File: config.mk
export PLATFORM = asap7
export DESIGN_NAME = uart_rx_byte
export DESIGN_NICKNAME = d
export VERILOG_FILES = /design/src/rtl/uart_rx_byte.sv
export SDC_FILE = /design/constraint.sdc
export NUM_CORES = 1
export LEC_CHECK = 0
export BUFFER_PORTS_ARGS = -buffer_cell BUFx3_ASAP7_75t_R
export CORE_MARGIN = 2
export CORE_UTILIZATION = 40
export CORNER = TC
export DETAILED_ROUTE_END_ITERATION = 8
export GPL_TIMING_DRIVEN = 1
export PLACE_DENSITY_LB_ADDON = 0.15
export SLEW_MARGIN = 20
export SYNTH_ARGS = -nofsm -noshare
export SYNTH_HDL_FRONTEND = slang
export SYNTH_SLANG_ARGS = --single-unit
File: constraint.sdc
# times in ps, capacitances in fF
create_clock -name clk -period 440 [get_ports clk]
set_clock_uncertainty 10 [all_clocks]
set_input_delay 44 -clock clk [delete_from_list [all_inputs] [get_ports clk]]
set_output_delay 44 -clock clk [all_outputs]
set_load 0.5 [all_outputs]
File: src/rtl/uart_rx_byte.sv
// ----------------------------------------------------------------------------
// uart_rx_byte
//   Oversampling 8N1 UART receiver running directly on the system clock.
//   The asynchronous rx pin passes through a two-flop synchroniser. The
//   start bit is re-checked at its midpoint, and each data/stop bit is
//   sampled one bit time after the previous sample point. A completed byte
//   is parked in a one-entry holding register behind a valid/ready
//   handshake. This block feeds the instruction-assembly stage.
//
// Parameters
//   CLKS_PER_BIT : system clocks per serial bit (>= 4)
//
// Ports
//   clk       in   system clock, all state on rising edge
//   rst_n     in   asynchronous active-low reset
//   rx        in   serial line, idle high, asynchronous to clk
//   rx_data   out  received byte, stable while rx_valid is high
//   rx_valid  out  holding register full
//   rx_ready  in   consumer takes the byte when rx_valid && rx_ready
//   frame_err out  one-cycle pulse: stop bit sampled low
//   overrun   out  one-cycle pulse: finished byte dropped, holding reg full
//   busy      out  receiver FSM is outside IDLE
// ----------------------------------------------------------------------------
module uart_rx_byte #(
    parameter int CLKS_PER_BIT = 1086
) (
    input  logic       clk,
    input  logic       rst_n,
    input  logic       rx,
    output logic [7:0] rx_data,
    output logic       rx_valid,
    input  logic       rx_ready,
    output logic       frame_err,
    output logic       overrun,
    output logic       busy
);

    localparam int CW = $clog2(CLKS_PER_BIT);
    localparam logic [CW-1:0] CNT_LAST = CW'(CLKS_PER_BIT - 1);
    localparam logic [CW-1:0] CNT_HALF = CW'(CLKS_PER_BIT / 2 - 1);
    localparam logic [CW-1:0] CNT_ZERO = CW'(0);
    localparam logic [CW-1:0] CNT_ONE  = CW'(1);

    typedef enum logic [2:0] {
        S_IDLE  = 3'd0,
        S_START = 3'd1,
        S_DATA  = 3'd2,
        S_STOP  = 3'd3,
        S_WAIT  = 3'd4
    } state_t;

    logic          r_rx_meta;
    logic          r_rx_sync;
    logic          w_rx_s;

    state_t        r_state;
    state_t        w_state_nxt;
    logic [CW-1:0] r_cnt;
    logic [CW-1:0] w_cnt_nxt;
    logic [2:0]    r_bit_idx;
    logic [2:0]    w_bit_idx_nxt;
    logic [7:0]    r_sr;
    logic [7:0]    w_sr_nxt;
    logic          w_deliver;
    logic          w_stop_bad;
    logic          w_accept;

    assign w_rx_s   = r_rx_sync;
    assign w_accept = rx_valid && rx_ready;

    // Two-flop synchroniser for the asynchronous rx pin; resets to line-idle.
    always_ff @(posedge clk or negedge rst_n) begin
        if (!rst_n) begin
            r_rx_meta <= 1'b1;
            r_rx_sync <= 1'b1;
        end else begin
            r_rx_meta <= rx;
            r_rx_sync <= r_rx_meta;
        end
    end

    // FSM state plus bit counter, bit index and shift register.
    always_ff @(posedge clk or negedge rst_n) begin
        if (!rst_n) begin
            r_state   <= S_IDLE;
            r_cnt     <= CNT_ZERO;
            r_bit_idx <= 3'd0;
            r_sr      <= 8'h00;
        end else begin
            r_state   <= w_state_nxt;
            r_cnt     <= w_cnt_nxt;
            r_bit_idx <= w_bit_idx_nxt;
            r_sr      <= w_sr_nxt;
        end
    end

    // Next-state logic and the per-bit sampling decisions.
    always_comb begin
        w_state_nxt   = r_state;
        w_cnt_nxt     = r_cnt;
        w_bit_idx_nxt = r_bit_idx;
        w_sr_nxt      = r_sr;
        w_deliver     = 1'b0;
        w_stop_bad    = 1'b0;

        case (r_state)
            S_IDLE: begin
                w_cnt_nxt = CNT_ZERO;
                if (!w_rx_s) begin
                    w_state_nxt = S_START;
                end else begin
                    w_state_nxt = S_IDLE;
                end
            end

            // Re-check the line mid start bit; a high level means a glitch.
            S_START: begin
                if (r_cnt == CNT_HALF) begin
                    w_cnt_nxt = CNT_ZERO;
                    if (w_rx_s) begin
                        w_state_nxt = S_IDLE;
                    end else begin
                        w_state_nxt   = S_DATA;
                        w_bit_idx_nxt = 3'd0;
                    end
                end else begin
                    w_cnt_nxt = r_cnt + CNT_ONE;
                end
            end

            // LSB arrives first, so shift in from the top.
            S_DATA: begin
                if (r_cnt == CNT_LAST) begin
                    w_cnt_nxt     = CNT_ZERO;
                    w_sr_nxt      = {w_rx_s, r_sr[7:1]};
                    w_bit_idx_nxt = r_bit_idx + 3'd1;
                    if (r_bit_idx == 3'd7) begin
                        w_state_nxt = S_STOP;
                    end else begin
                        w_state_nxt = S_DATA;
                    end
                end else begin
                    w_cnt_nxt = r_cnt + CNT_ONE;
                end
            end

            // Leave mid stop bit so a back-to-back start edge is not missed.
            S_STOP: begin
                if (r_cnt == CNT_LAST) begin
                    w_cnt_nxt = CNT_ZERO;
                    if (w_rx_s) begin
                        w_deliver   = 1'b1;
                        w_state_nxt = S_IDLE;
                    end else begin
                        w_stop_bad  = 1'b1;
                        w_state_nxt = S_WAIT;
                    end
                end else begin
                    w_cnt_nxt = r_cnt + CNT_ONE;
                end
            end

            // A break or stuck-low line must go high before a new frame.
            S_WAIT: begin
                if (w_rx_s) begin
                    w_state_nxt = S_IDLE;
                end else begin
                    w_state_nxt = S_WAIT;
                end
            end

            default: begin
                w_state_nxt = S_IDLE;
                w_cnt_nxt   = CNT_ZERO;
            end
        endcase
    end

    // Holding register, handshake, and single-cycle status pulses.
    always_ff @(posedge clk or negedge rst_n) begin
        if (!rst_n) begin
            rx_data   <= 8'h00;
            rx_valid  <= 1'b0;
            frame_err <= 1'b0;
            overrun   <= 1'b0;
            busy      <= 1'b0;
        end else begin
            frame_err <= w_stop_bad;
            overrun   <= 1'b0;
            busy      <= (w_state_nxt != S_IDLE);
            if (w_deliver) begin
                // A same-cycle consume frees the slot, so the new byte loads.
                if (!rx_valid || rx_ready) begin
                    rx_data  <= r_sr;
                    rx_valid <= 1'b1;
                end else begin
                    overrun  <= 1'b1;
                end
            end else if (w_accept) begin
                rx_valid <= 1'b0;
            end else begin
                rx_valid <= rx_valid;
            end
        end
    end

endmodule

# Yosys cells after proc, flatten, opt, wreduce, memory -nomap -nowiden

Index checks and enable logic that the tools add are counted.

$add $sub $neg: 2
Eq/ne operators: 11
Muxes and demuxes: 26
Reductions and logical operators: 12

Operators by type and width:

| operator                                                                | number |
|---|---|
| 11-bit case mux with 3 select lines                                     | 1 |
| 11-bit 2-to-1 mux                                                       | 2 |
| 3-bit 2-to-1 mux                                                        | 7 |
| 3-bit case mux with 5 select lines                                      | 1 |
| 1-bit 2-to-1 mux                                                        | 13 |
| 11-bit by 1-bit adder with 11-bit output, second input constant         | 1 |
| 11-bit by 10-bit equality test with 1-bit output, second input constant | 1 |
| 11-bit equality test, second input constant                             | 1 |
| 3-bit by 2-bit equality test with 1-bit output, second input constant   | 2 |
| 3-bit equality test, second input constant                              | 2 |
| 2-bit inequality test, second input constant                            | 3 |
| 3-bit case mux with 2 select lines                                      | 1 |
| 2-bit AND reduction                                                     | 3 |
| 4-bit AND reduction                                                     | 1 |
| 2-bit nonzero test                                                      | 2 |
| 3-bit by 1-bit adder with 3-bit output, second input constant           | 1 |
| 3-bit by 1-bit equality test with 1-bit output, second input constant   | 1 |
| 3-bit logical NOT                                                       | 1 |
| 3-bit nonzero test                                                      | 1 |
| 2-bit 2-to-1 mux                                                        | 1 |
| 2-bit by 1-bit inequality test with 1-bit output, second input constant | 1 |
| 2-bit OR reduction                                                      | 1 |
| 1-bit logical AND                                                       | 1 |
| 1-bit logical NOT                                                       | 1 |
| 1-bit logical OR                                                        | 1 |

Flip-flop bits (word level): 39
Input port bits: 4
Word-level logic and storage cells: 62

# Logic depth before layout (Yosys ltp)

Gate-level depths: netlist of run 1.

Depth in word-level cells: 5
Depth in mapped cells: 6

# Worst setup path before layout of run 1

OpenSTA, ideal clock, no wires.

Kind: register to register
Start: register r_cnt[5]
End: register r_sr[6]
Setup time: 25.3 ps
Data arrival time: 280.9 ps
Required time: 404.7 ps
Slack: 123.8 ps
Cell stages (with the launch flop): 7
Buffers on the path: 1
Period minus slack after synthesis: 316.2 ps
Cell sequence: DFFASRHQNx1 > OR2x2 > OR5x1 > OR5x1 > BUFx6f > AND2x2 > AOI21x1

Word-level cells in the longest chain between the ends: 2

Ends and longest elaborated chain:

| element                              | RTL line | text |
|---|---|---|
| start: declaration                   | 58       | `logic [CW-1:0] r_cnt;` |
| start signal: assignment             | 91       | `r_cnt <= w_cnt_nxt;` |
| 11-bit equality test                 | 133      | `if (r_cnt == CNT_LAST) begin` |
| 2-bit AND reduction (no source line) | n/a      |  |
| end signal: assignment               | 93       | `r_sr <= w_sr_nxt;` |
| end: declaration                     | 62       | `logic [7:0] r_sr;` |

No other way between the ends.
A chain may end at the register's enable or synchronous reset.

# Worst setup path after layout of run 1

Start: register r_cnt[5]
End: register r_sr[1]

The elaborated chain is that of the path after synthesis.

==> impl_results.md, run 1 <==
* Die Height at 12.4 um
* Critical path endpoint category: register
* I/O pin count at 16
* Critical Path Start Type: register
* Worst Reg-to-Reg Cells at 5
* Via count at 1826
* # diodes at 0
* Avg WL per Cell at 1.54 um
* Placement Cell Area at 32.7 sq um
* TNS Setup at 0 ps
* Final ANT Viol Nets at 0
* Ratio of cells with drive above 1 in the final layout at 27.3%
* Vias/cell at 5.99
* Worst min path class: in -> async
* First-pass GRT wire length at 797 um
* Core Box Area at 67.8 sq um
* Clock Sinks at 39
* Detailed Route WL at 471 um
* HPWL after detailed placement at 347 um
* Crit path from: r_cnt[5]$_DFFE_PN0N_
* Final hold violation count at 0
* Worst-Margin Slew at 120 ps
* Yosys reg bits at 39
* Power per Cell Area at 3950 mW/mm^2
* Gpl congestion at 0.545
* First drt pass iteration count at 3
* Starting DRT DRC Count at 44
* Final setup viols at 0
* Die area at 154 sq um
* Crit-path max FO at 12
* Sequential element share of the synthesized area at 52.0%
* Total track usage at 3.99%
* Maxcap violations at 0
* Worst slew margin at 62.6%
* Worst R2R End: r_sr[1]$_DFFE_PN0P_
* Nets at 248
* Pin count of the biggest net entering global routing at 40
* PortBufs at 15
* Mapped Cells at 186
* Minimum clock period at 346 ps
* Area grow syn2layout at 18.4%
* Avg Cell Area, Syn at 0.153 sq um
* Global route overflow at 0
* Yosys warns at 1
* Distinct cells, synth at 29
* RSZ-0062 raised after global routing: no
* Critical path class: reg -> reg
* Slew Limit Fails at 0
* Initial core utilization at 41.9%
* Fmax at 2.89 GHz
* Setup Buffers After CTS at 0
* Peak supply drop at 0.00102 V
* Period utilization at 78.6%
* Vias in the first global route at 1688
* TritonCTS clock tree: done
* Worst skew pair latency at 54 ps
* Root Buffer: BUFx2
* Critical path capture point: r_sr[1]$_DFFE_PN0P_
* Required @ worst endpoint at 465 ps
* Design area at 33.6 sq um
* TritonCTS Buffers at 5
* Post-Synthesis Cell Area at 28.4 sq um
* Most frequent cells in the layout: DFFASRHQNx1, TIEHIx1, AND2x2
* Htree depth at 2
* Die span in x at 12.4 um
* FILL cells at 357
* DR DRC count at 0
* WP data arrival at 371 ps
* Leak pwr at 26.1 nW
* Reg-to-reg critical path startpoint: r_cnt[5]$_DFFE_PN0N_
* Worst reg2reg setup slack at 94 ps
* Row Count at 30
* CTS Buffer Depth at 2
* Clock-pin slew on the worst setup and hold paths at 36 ps
* Outcome: finished, final reports clean
==> worst min-delay path by stage <==
| stage | from | end | slack, ps | cells past startpoint |
|---|---|---|---|---|
| after floorplan | rst_n | r_rx_meta$_DFF_PN1_ | 7 | 0 |
| after global placement | r_rx_meta$_DFF_PN1_ | r_rx_sync$_DFF_PN1_ | 37 | 1 |
| after detailed placement | r_rx_meta$_DFF_PN1_ | r_rx_sync$_DFF_PN1_ | 38 | 1 |
| after CTS | rx | r_rx_meta$_DFF_PN1_ | 4 | 3 |
| after global routing | rx | r_rx_meta$_DFF_PN1_ | 2 | 3 |
| final | rst_n | busy$_DFF_PN0_ | 6 | 2 |
==> report_power, final <==
group           total (W)  switching [W]  internal, W
clock           0.0000594      0.0000351    0.0000244
sequential      0.0000679    0.000000319    0.0000676
combinational  0.00000560     0.00000468  0.000000900
==> cells in the mapped netlist <==
cell type / count / area [sq um]
AO21x1: 4 / 0.350
AOI21x1: 15 / 1.75
BUFx2: 3 / 0.219
NOR3x1: 1 / 0.160
OAI22x1: 2 / 0.292
NAND2x1: 9 / 0.787
OR3x1: 7 / 0.612
OR4x1: 5 / 0.510
XNOR2x2: 3 / 0.481
INVx1: 23 / 1.01
OR5x1: 4 / 0.467
OR2x2: 4 / 0.350
BUFx6f: 1 / 0.146
DFFASRHQNx1: 39 / 14.8
OA21x2: 4 / 0.408
OAI21x1: 5 / 0.583
AOI211x1: 1 / 0.175
TIEHIx1: 1 / 0.0437
OA211x2: 1 / 0.117
NOR2x1: 4 / 0.350
AND3x1: 14 / 1.22
AND4x1: 2 / 0.204
AOI221x1: 1 / 0.204
AND5x1: 2 / 0.233
BUFx3: 1 / 0.0875
XOR2x2: 1 / 0.160
AO32x1: 1 / 0.117
AND2x2: 27 / 2.36
AO31x2: 1 / 0.233
==> worst max-delay path, cell delays in order (launching register included) <==
cell and delay, ps:
DFFASRHQNx1 80, OR2x2 38, OR5x1 58, OR5x1 88
AND2x2 40, AOI21x1 12
==> kinds of logic after synthesis <==
logic type	Yosys count	share of synthesized area [%]
flops	39	52.0
buf+inv	28	5.13
simple gates	79	25.6
compound gates	35	14.9
other cells	1	0.154
xor+xnor	4	2.26
==> layout make-up <==
class                   instances  area (sq um)  share of cell area [%]
tie cells                      39          1.71                    5.07
multi-input cells             118          12.1                    36.1
repair buffers                 18          1.53                    4.55
inverters                      23          1.01                    2.99
flip-flops and latches         39          14.8                    44.0
clock inverters                 1        0.0875                   0.260
well taps                      60          1.75                    5.20
clock buffers                   7         0.642                    1.91
==> stage by stage <==
stage	std cells	utilization, %	worst slack [ps]	hold WS, ps	total power (W)
floorplan	224	-	124	7.33	0.0000729
global placement	294	48.2	99.2	37.2	0.0000756
detailed placement	294	48.2	95.3	37.6	0.0000757
CTS	305	49.6	93.9	4.09	0.000134
global route	305	49.6	84.8	1.85	0.000138
finish	305	49.6	94.0	6.12	0.000133
==> routing by layer <==
layer | vias to the layer above | global-route usage, % | wire (um)
M2 | 1036 | 9.12 | 192
M6 | 0 | 0 | 0
M4 | 18 | 1.44 | 27
M1 | 703 | - | -
M5 | 0 | 1.29 | 15
M7 | - | 0 | 0
M3 | 69 | 7.66 | 235
==> repair_timing <==
action                                 CTS  global route
endpoints found under the hold margin   38             0
gates resized for setup                  0             0
hold buffers                             3             0
==> state kept, by name (all words and copies together) (netlist names) <==
name and flops:
frame_err 1, busy 1, r_rx_meta 1, r_state 3, overrun 1, r_sr 8
r_cnt 11, r_bit_idx 3, r_rx_sync 1, rx_valid 1, rx_data 8
(Power assumes the default switching activity.)
==> run 2: changes to the inputs <==
Settings changed: ABC_AREA from default to 1.
Clock period 440 ps to 290 ps, I/O delays scaled along.
==> impl_results.md, run 2 <==
* Max reg flops at 11
* Fmax at 3.58 GHz
* Total track usage at 4.08%
* Power per Cell Area at 4350 mW/mm^2
* Main combinational cell family by area after synthesis: simple AND/OR/NAND/NOR gates
* Hold Path Depth at 4
* Via count at 2146
* Regs by FF count: r_cnt: 11 flops, r_sr: 8 flops, rx_data: 8 flops
* Clock Sinks at 39
* Worst skew pair latency at 55 ps
* Yosys reg bits at 39
* Starting DRT DRC Count at 54
* Design area at 42.0 sq um
* TNS Setup at 0 ps
* Placement Cell Area at 40.0 sq um
* Clock-pin slew on the worst setup and hold paths at 40 ps
* WL M2 at 224 um
* Worst slew margin at 59.3%
* Pin count of the biggest net entering global routing at 31
* CP peak stage delay at 88 ps
* Leak pwr at 35.2 nW
* Minimum clock period at 279 ps
* Ys async rst share at 100%
* Global route overflow at 0
* First-pass GRT wire length at 958 um
* Htree depth at 2
* Die span in x at 13.2 um
* Most common flop cell mapped by yosys: DFFASRHQNx1
* Period utilization at 96.3%
* Initial core utilization at 41.9%
* Most instantiated cells after synthesis: DFFASRHQNx1, INVx1, NOR2x1
* M3 Routed Length at 290 um
* DR DRC count at 0
* Most frequent cell after synthesis: DFFASRHQNx1
* Worst Reg-to-Reg Cells at 7
* Peak supply drop at 0.00127 V
* Sequential element share of the synthesized area at 43.4%
* Crit-path max FO at 17
* Final setup viols at 0
* Levels on crit path at 7
* HPWL after detailed placement at 437 um
* Avg WL per Cell at 1.42 um
* Worst min path class: in -> reg
* Nets at 330
* Max Used Layer: M5
* Comb pwr share at 6.1%
* Crit path cell chain: NOR2x2 > NAND2x2 > BUFx3 > NOR3x2 > BUFx3 > AOI21x1 > NOR2x1
* Largest reg by FF count: r_cnt
* Post-synthesis xor/xnor area fraction at 3.77%
* Vias in the first global route at 2050
* Required @ worst endpoint at 319 ps
* Final hold violation count at 0
* Clock power frac at 43.3%
* Area leader, netlist: DFFASRHQNx1
* Critical Path Start Type: register
* CTS Buffer Depth at 2
* Final core occ at 51.6%
* Area grow syn2layout at 23.3%
* Multi-input logic area at 17.4 sq um
* Sequential fraction of design power at 50.6%
* Post-synthesis simple-gate area fraction at 34.6%
* Most frequent cells in the layout: DFFASRHQNx1, TIEHIx1, BUFx3
* Outcome: finished, final reports clean
* Critical path endpoint category: register
* Compound-gate portion of the synthesized area at 12.3%
* Synth top area cells: DFFASRHQNx1, NOR2x1, NAND2x1
* Most used cell along the critical path: BUFx3
* Detailed Route WL at 558 um
* Hold Startpoint: rx
* Die area at 175 sq um
* Distinct cells, synth at 27
* Yosys warns at 1
* Slew Limit Fails at 0
* Share of the synthesized area in the top cell type at 43.4%
* PortBufs at 15
* First drt pass iteration count at 3
* NetSw at 0.0000656 W
* Maxcap violations at 0
* Row Count at 33
* Mapped Cells at 238
* TritonCTS clock tree: done
* Worst path top cell family by delay: simple AND/OR/NAND/NOR gates
* Adder-cell area share of the yosys netlist at 0%
* Gpl congestion at 0.544
* Reg-to-reg critical path startpoint: r_cnt[4]$_DFFE_PN0N_
* Die Height at 13.2 um
* WP data arrival at 309 ps
* Core Box Area at 81.3 sq um
* Vias/cell at 5.46
* Worst-Margin Slew at 130 ps
* FILL cells at 454
* Worst Path Buf+Inv at 2
* Final Hold Slack at 6.04 ps
* Critical path class: reg -> reg
* RSZ-0062 raised after global routing: no
* Highest-delay cell along the critical path: DFFASRHQNx1
* Post-Synthesis Cell Area at 34.0 sq um
* Wire length on M4 at 29 um
* Internal power at 0.000117 W
* TritonCTS Buffers at 5
* Seq. cell area at 14.8 sq um
* Root Buffer: BUFx2
* Crit path from: r_cnt[4]$_DFFE_PN0N_
* Avg Cell Area, Syn at 0.143 sq um
* I/O pin count at 16
* # diodes at 0
* Post-Layout Cell Count at 393
* Switching share of power at 35.9%
* DP Cell Count at 369
* Ratio of cells with drive above 1 in the final layout at 28.7%
* Final ANT Viol Nets at 0
## run 2: changes by cell type after synthesis, moves of 8 or more
| cell | previous run | this run |
|---|---|---|
| NOR2x1 | 4 | 30 |
| AND2x2 | 27 | 5 |
| INVx1 | 23 | 33 |
| OAI21x1 | 5 | 13 |
| NAND2x2 | 0 | 8 |
| NAND2x1 | 9 | 27 |
## run 2: layout make-up
| cell class | count | area share, % |
|---|---|---|
| clock buffer | 5 | 0.868 |
| clock inverter | 3 | 0.556 |
| inverter | 36 | 4.03 |
| multi-input combinational | 159 | 41.4 |
| sequential | 39 | 35.2 |
| tap | 66 | 4.58 |
| tie | 39 | 4.06 |
| timing repair buffer | 46 | 9.27 |
## run 2: path summary, 6_finish.rpt
path                                           to  slack (ps)
min reg2reg                   r_rx_sync$_DFF_PN1_          34
max                        rx_data[4]$_DFFE_PN0P_          11
max in group asynchronous     r_rx_sync$_DFF_PN1_         156
max reg2reg                rx_data[4]$_DFFE_PN0P_          11
min                           r_rx_meta$_DFF_PN1_           6
min in group asynchronous    r_cnt[1]$_DFFE_PN0N_          16
## run 2: per-stage QoR
| step | setup WS (ps) | power, W |
|---|---|---|
| after floorplan | 10.8 | 0.000101 |
| after CTS | 4.75 | 0.000185 |
| after detailed placement | 7.18 | 0.000105 |
| after global routing | 2.47 | 0.000190 |
| final | 10.7 | 0.000183 |
| after global placement | 8.44 | 0.000105 |
## run 2: power groups by stage
| stage | registers [W] | clock network [W] | logic [W] |
|---|---|---|---|
| after floorplan | 0.0000960 | 0 | 0.00000458 |
| after global placement | 0.0000960 | 0 | 0.00000892 |
| after detailed placement | 0.0000960 | 0 | 0.00000900 |
| after CTS | 0.0000924 | 0.0000813 | 0.0000110 |
| after global routing | 0.0000923 | 0.0000859 | 0.0000122 |
| final | 0.0000924 | 0.0000792 | 0.0000112 |
## run 2: metal layers
metal	global-route usage (%)	vias up
M1	-	885
M2	9.19	1190
M3	8.33	56
M4	1.14	15
M5	1.16	0
M6	0	0
M7	0	-
## run 2: worst reg2reg max path: cells and delay by family, from the launching register on
family	cells	stage delay [ps]
compound gates	1	10
buf+inv	2	61
flops	1	88
simple gates	4	96
## run 2: timing repair
| item | 4_1_cts | 5_1_grt |
|---|---|---|
| resized for setup | 0 | 2 |
| endpoints found under the setup margin | 0 | 15 |
| endpoints found under the hold margin | 32 | 1 |
| hold buffers | 8 | 1 |
| setup buffers | 0 | 7 |
## run 2: cells by family after synthesis
family,count (synthesis)
buffers and inverters,39
XOR/XNOR,8
AND/OR/NAND/NOR,112
other,1
AO/OA/AOI/OAI,39
flip-flops,39
==> run 3: changes to the inputs <==
Settings changed: REMOVE_ABC_BUFFERS from default to 1.
==> impl_results.md, run 3 (synthesis results as in run 2) <==
* Grt peak-use layer: M2
* Initial core utilization at 41.9%
* DR DRC count at 0
* Worst Reg-to-Reg Cells at 7
* Critical path endpoint category: register
* Reg-to-reg critical path startpoint: r_cnt[4]$_DFFE_PN0N_
* Worst slew margin at 49.7%
* Placement Cell Area at 39.9 sq um
* Final hold violation count at 0
* Pin count of the biggest net entering global routing at 38
* CTS Buffer Depth at 2
* Leak pwr at 34.5 nW
* Total power at 0.000182 W
* Clock Sinks at 39
* Htree depth at 2
* Fmax at 3.55 GHz
* Highest-delay cell along the critical path: DFFASRHQNx1
* Power per Cell Area at 4340 mW/mm^2
* Worst R2R End: r_sr[2]$_DFFE_PN0P_
* Most frequent cells in the layout: DFFASRHQNx1, TIEHIx1, INVx1
* Nets at 327
* First-pass GRT wire length at 920 um
* Worst-Margin Slew at 161 ps
* TritonCTS clock tree: done
* FILL cells at 460
* HPWL after detailed placement at 423 um
* Critical path class: reg -> reg
* PortBufs at 15
* Design area at 41.9 sq um
* I/O pin count at 16
* Slew Limit Fails at 0
* Hold Path Depth at 4
* Outcome: finished, final reports clean
* Sequential fraction of design power at 50.8%
* Comb pwr share at 6.1%
* Hold EP: r_rx_meta$_DFF_PN1_
* Row Count at 33
* CP peak stage delay at 88 ps
* First drt pass iteration count at 2
* Critical Path Start Type: register
* Crit-path max FO at 6
* Max reg flops at 11
* Worst skew pair latency at 54 ps
* Gpl congestion at 0.538
* Worst min path class: in -> reg
* Global routing usage on M2 at 8.91%
* Switching share of power at 35.6%
* M3 global-route usage at 7.84%
* Detailed Route WL at 557 um
* Largest reg by FF count: r_cnt
* Peak supply drop at 0.00176 V
* Internal power at 0.000117 W
* Seq. cell area at 14.8 sq um
* Die Height at 13.2 um
* Vias/cell at 5.48
* Core Box Area at 81.3 sq um
* WP data arrival at 307 ps
* Clock-pin slew on the worst setup and hold paths at 39 ps
* Vias in the first global route at 2032
* Crit path cell chain: NOR2x2 > NAND2x2 > BUFx3 > NOR2x2 > NAND2x2 > BUFx4f > OAI21x1
* Worst path top cell family by delay: simple AND/OR/NAND/NOR gates
* Starting DRT DRC Count at 67
* Maxcap violations at 0
* Hold Startpoint: rx
* TritonCTS Buffers at 5
* Ratio of cells with drive above 1 in the final layout at 27.8%
* RSZ-0062 raised after global routing: no
* # diodes at 0
* Area grow syn2layout at 23.2%
* Period utilization at 97.1%
* Worst Path Buf+Inv at 2
* Regs by FF count: r_cnt: 11 flops, r_sr: 8 flops, rx_data: 8 flops
* Die area at 175 sq um
* Total track usage at 3.90%
* Final setup viols at 0
* Worst reg2reg setup slack at 8 ps
* Avg WL per Cell at 1.43 um
* Multi-input logic area at 17.6 sq um
* Clock power frac at 43.1%
* Via count at 2136
* Global route overflow at 0
* M4 Use GR at 1.22%
* Minimum clock period at 282 ps
* Final ANT Viol Nets at 0
* Root Buffer: BUFx2
* TNS Setup at 0 ps
* NetSw at 0.0000647 W
* Required @ worst endpoint at 315 ps
* Die span in x at 13.2 um
==> run 3: cell count changes in the layout (fill, tap and decap cells not counted), sizes merged <==
cell  previous run  this run
BUF             51        47
NOR3             7         8
==> run 3: metal layers <==
metal  vias to the layer above  routed length (um)
M1                         880                   -
M3                          47                 279
M4                          13                  28
M7                           -                   0
M5                           0                  11
M6                           0                   0
M2                        1196                 237
==> run 3: cell type report <==
cell class | count | area share, %
repair buffers | 42 | 8.62
clock buffers | 5 | 0.869
flip-flops and latches | 39 | 35.3
inverters | 36 | 4.03
multi-input cells | 160 | 42.0
well taps | 66 | 4.59
clock inverters | 3 | 0.556
tie cells | 39 | 4.07
==> run 3: worst register-to-register path: cells and delay by family (launching register included) <==
kind	cells	stage delay [ps]
AO/OA/AOI/OAI	1	14
buffers and inverters	2	60
AND/OR/NAND/NOR	4	90
flip-flops	1	88
==> run 3: timing repair <==
item                                    CTS  global route
setup buffers                             0             3
gates resized for setup                   0             3
endpoints found under the setup margin    0            11
hold endpoints to repair                 41             0
hold buffers                             10             0
==> run 3: worst max path at each step <==
stage	from	end	slack, ps	cells past startpoint
final	r_cnt[4]$_DFFE_PN0N_	r_sr[2]$_DFFE_PN0P_	8	7
after global routing	r_cnt[4]$_DFFE_PN0N_	r_sr[1]$_DFFE_PN0P_	0.3	7
after CTS	r_state[2]$_DFF_PN0_	rx_data[2]$_DFFE_PN0P_	5	6
after detailed placement	r_cnt[1]$_DFFE_PN0N_	r_cnt[3]$_DFFE_PN0N_	7	7
after global placement	r_cnt[1]$_DFFE_PN0N_	r_cnt[3]$_DFFE_PN0N_	9	7
after floorplan	r_cnt[4]$_DFFE_PN0N_	r_cnt[1]$_DFFE_PN0N_	11	7
==> run 3: power groups by stage <==
stage	registers (W)	clock network (W)	logic, W
after global routing	0.0000924	0.0000853	0.0000121
after CTS	0.0000924	0.0000807	0.0000109
final	0.0000924	0.0000783	0.0000111
after global placement	0.0000960	0	0.00000863
after floorplan	0.0000960	0	0.00000458
after detailed placement	0.0000960	0	0.00000867
==> run 3: stage by stage <==
step	util, %	setup WS (ps)	cells	hold WS (ps)
after global routing	51.6	0.298	390	3.37
after detailed placement	49.1	6.90	368	23.1
after floorplan	-	10.8	273	-7.67
after global placement	49.1	9.24	368	23.1
after CTS	50.7	4.55	386	4.20
final	51.6	8.49	390	8.09
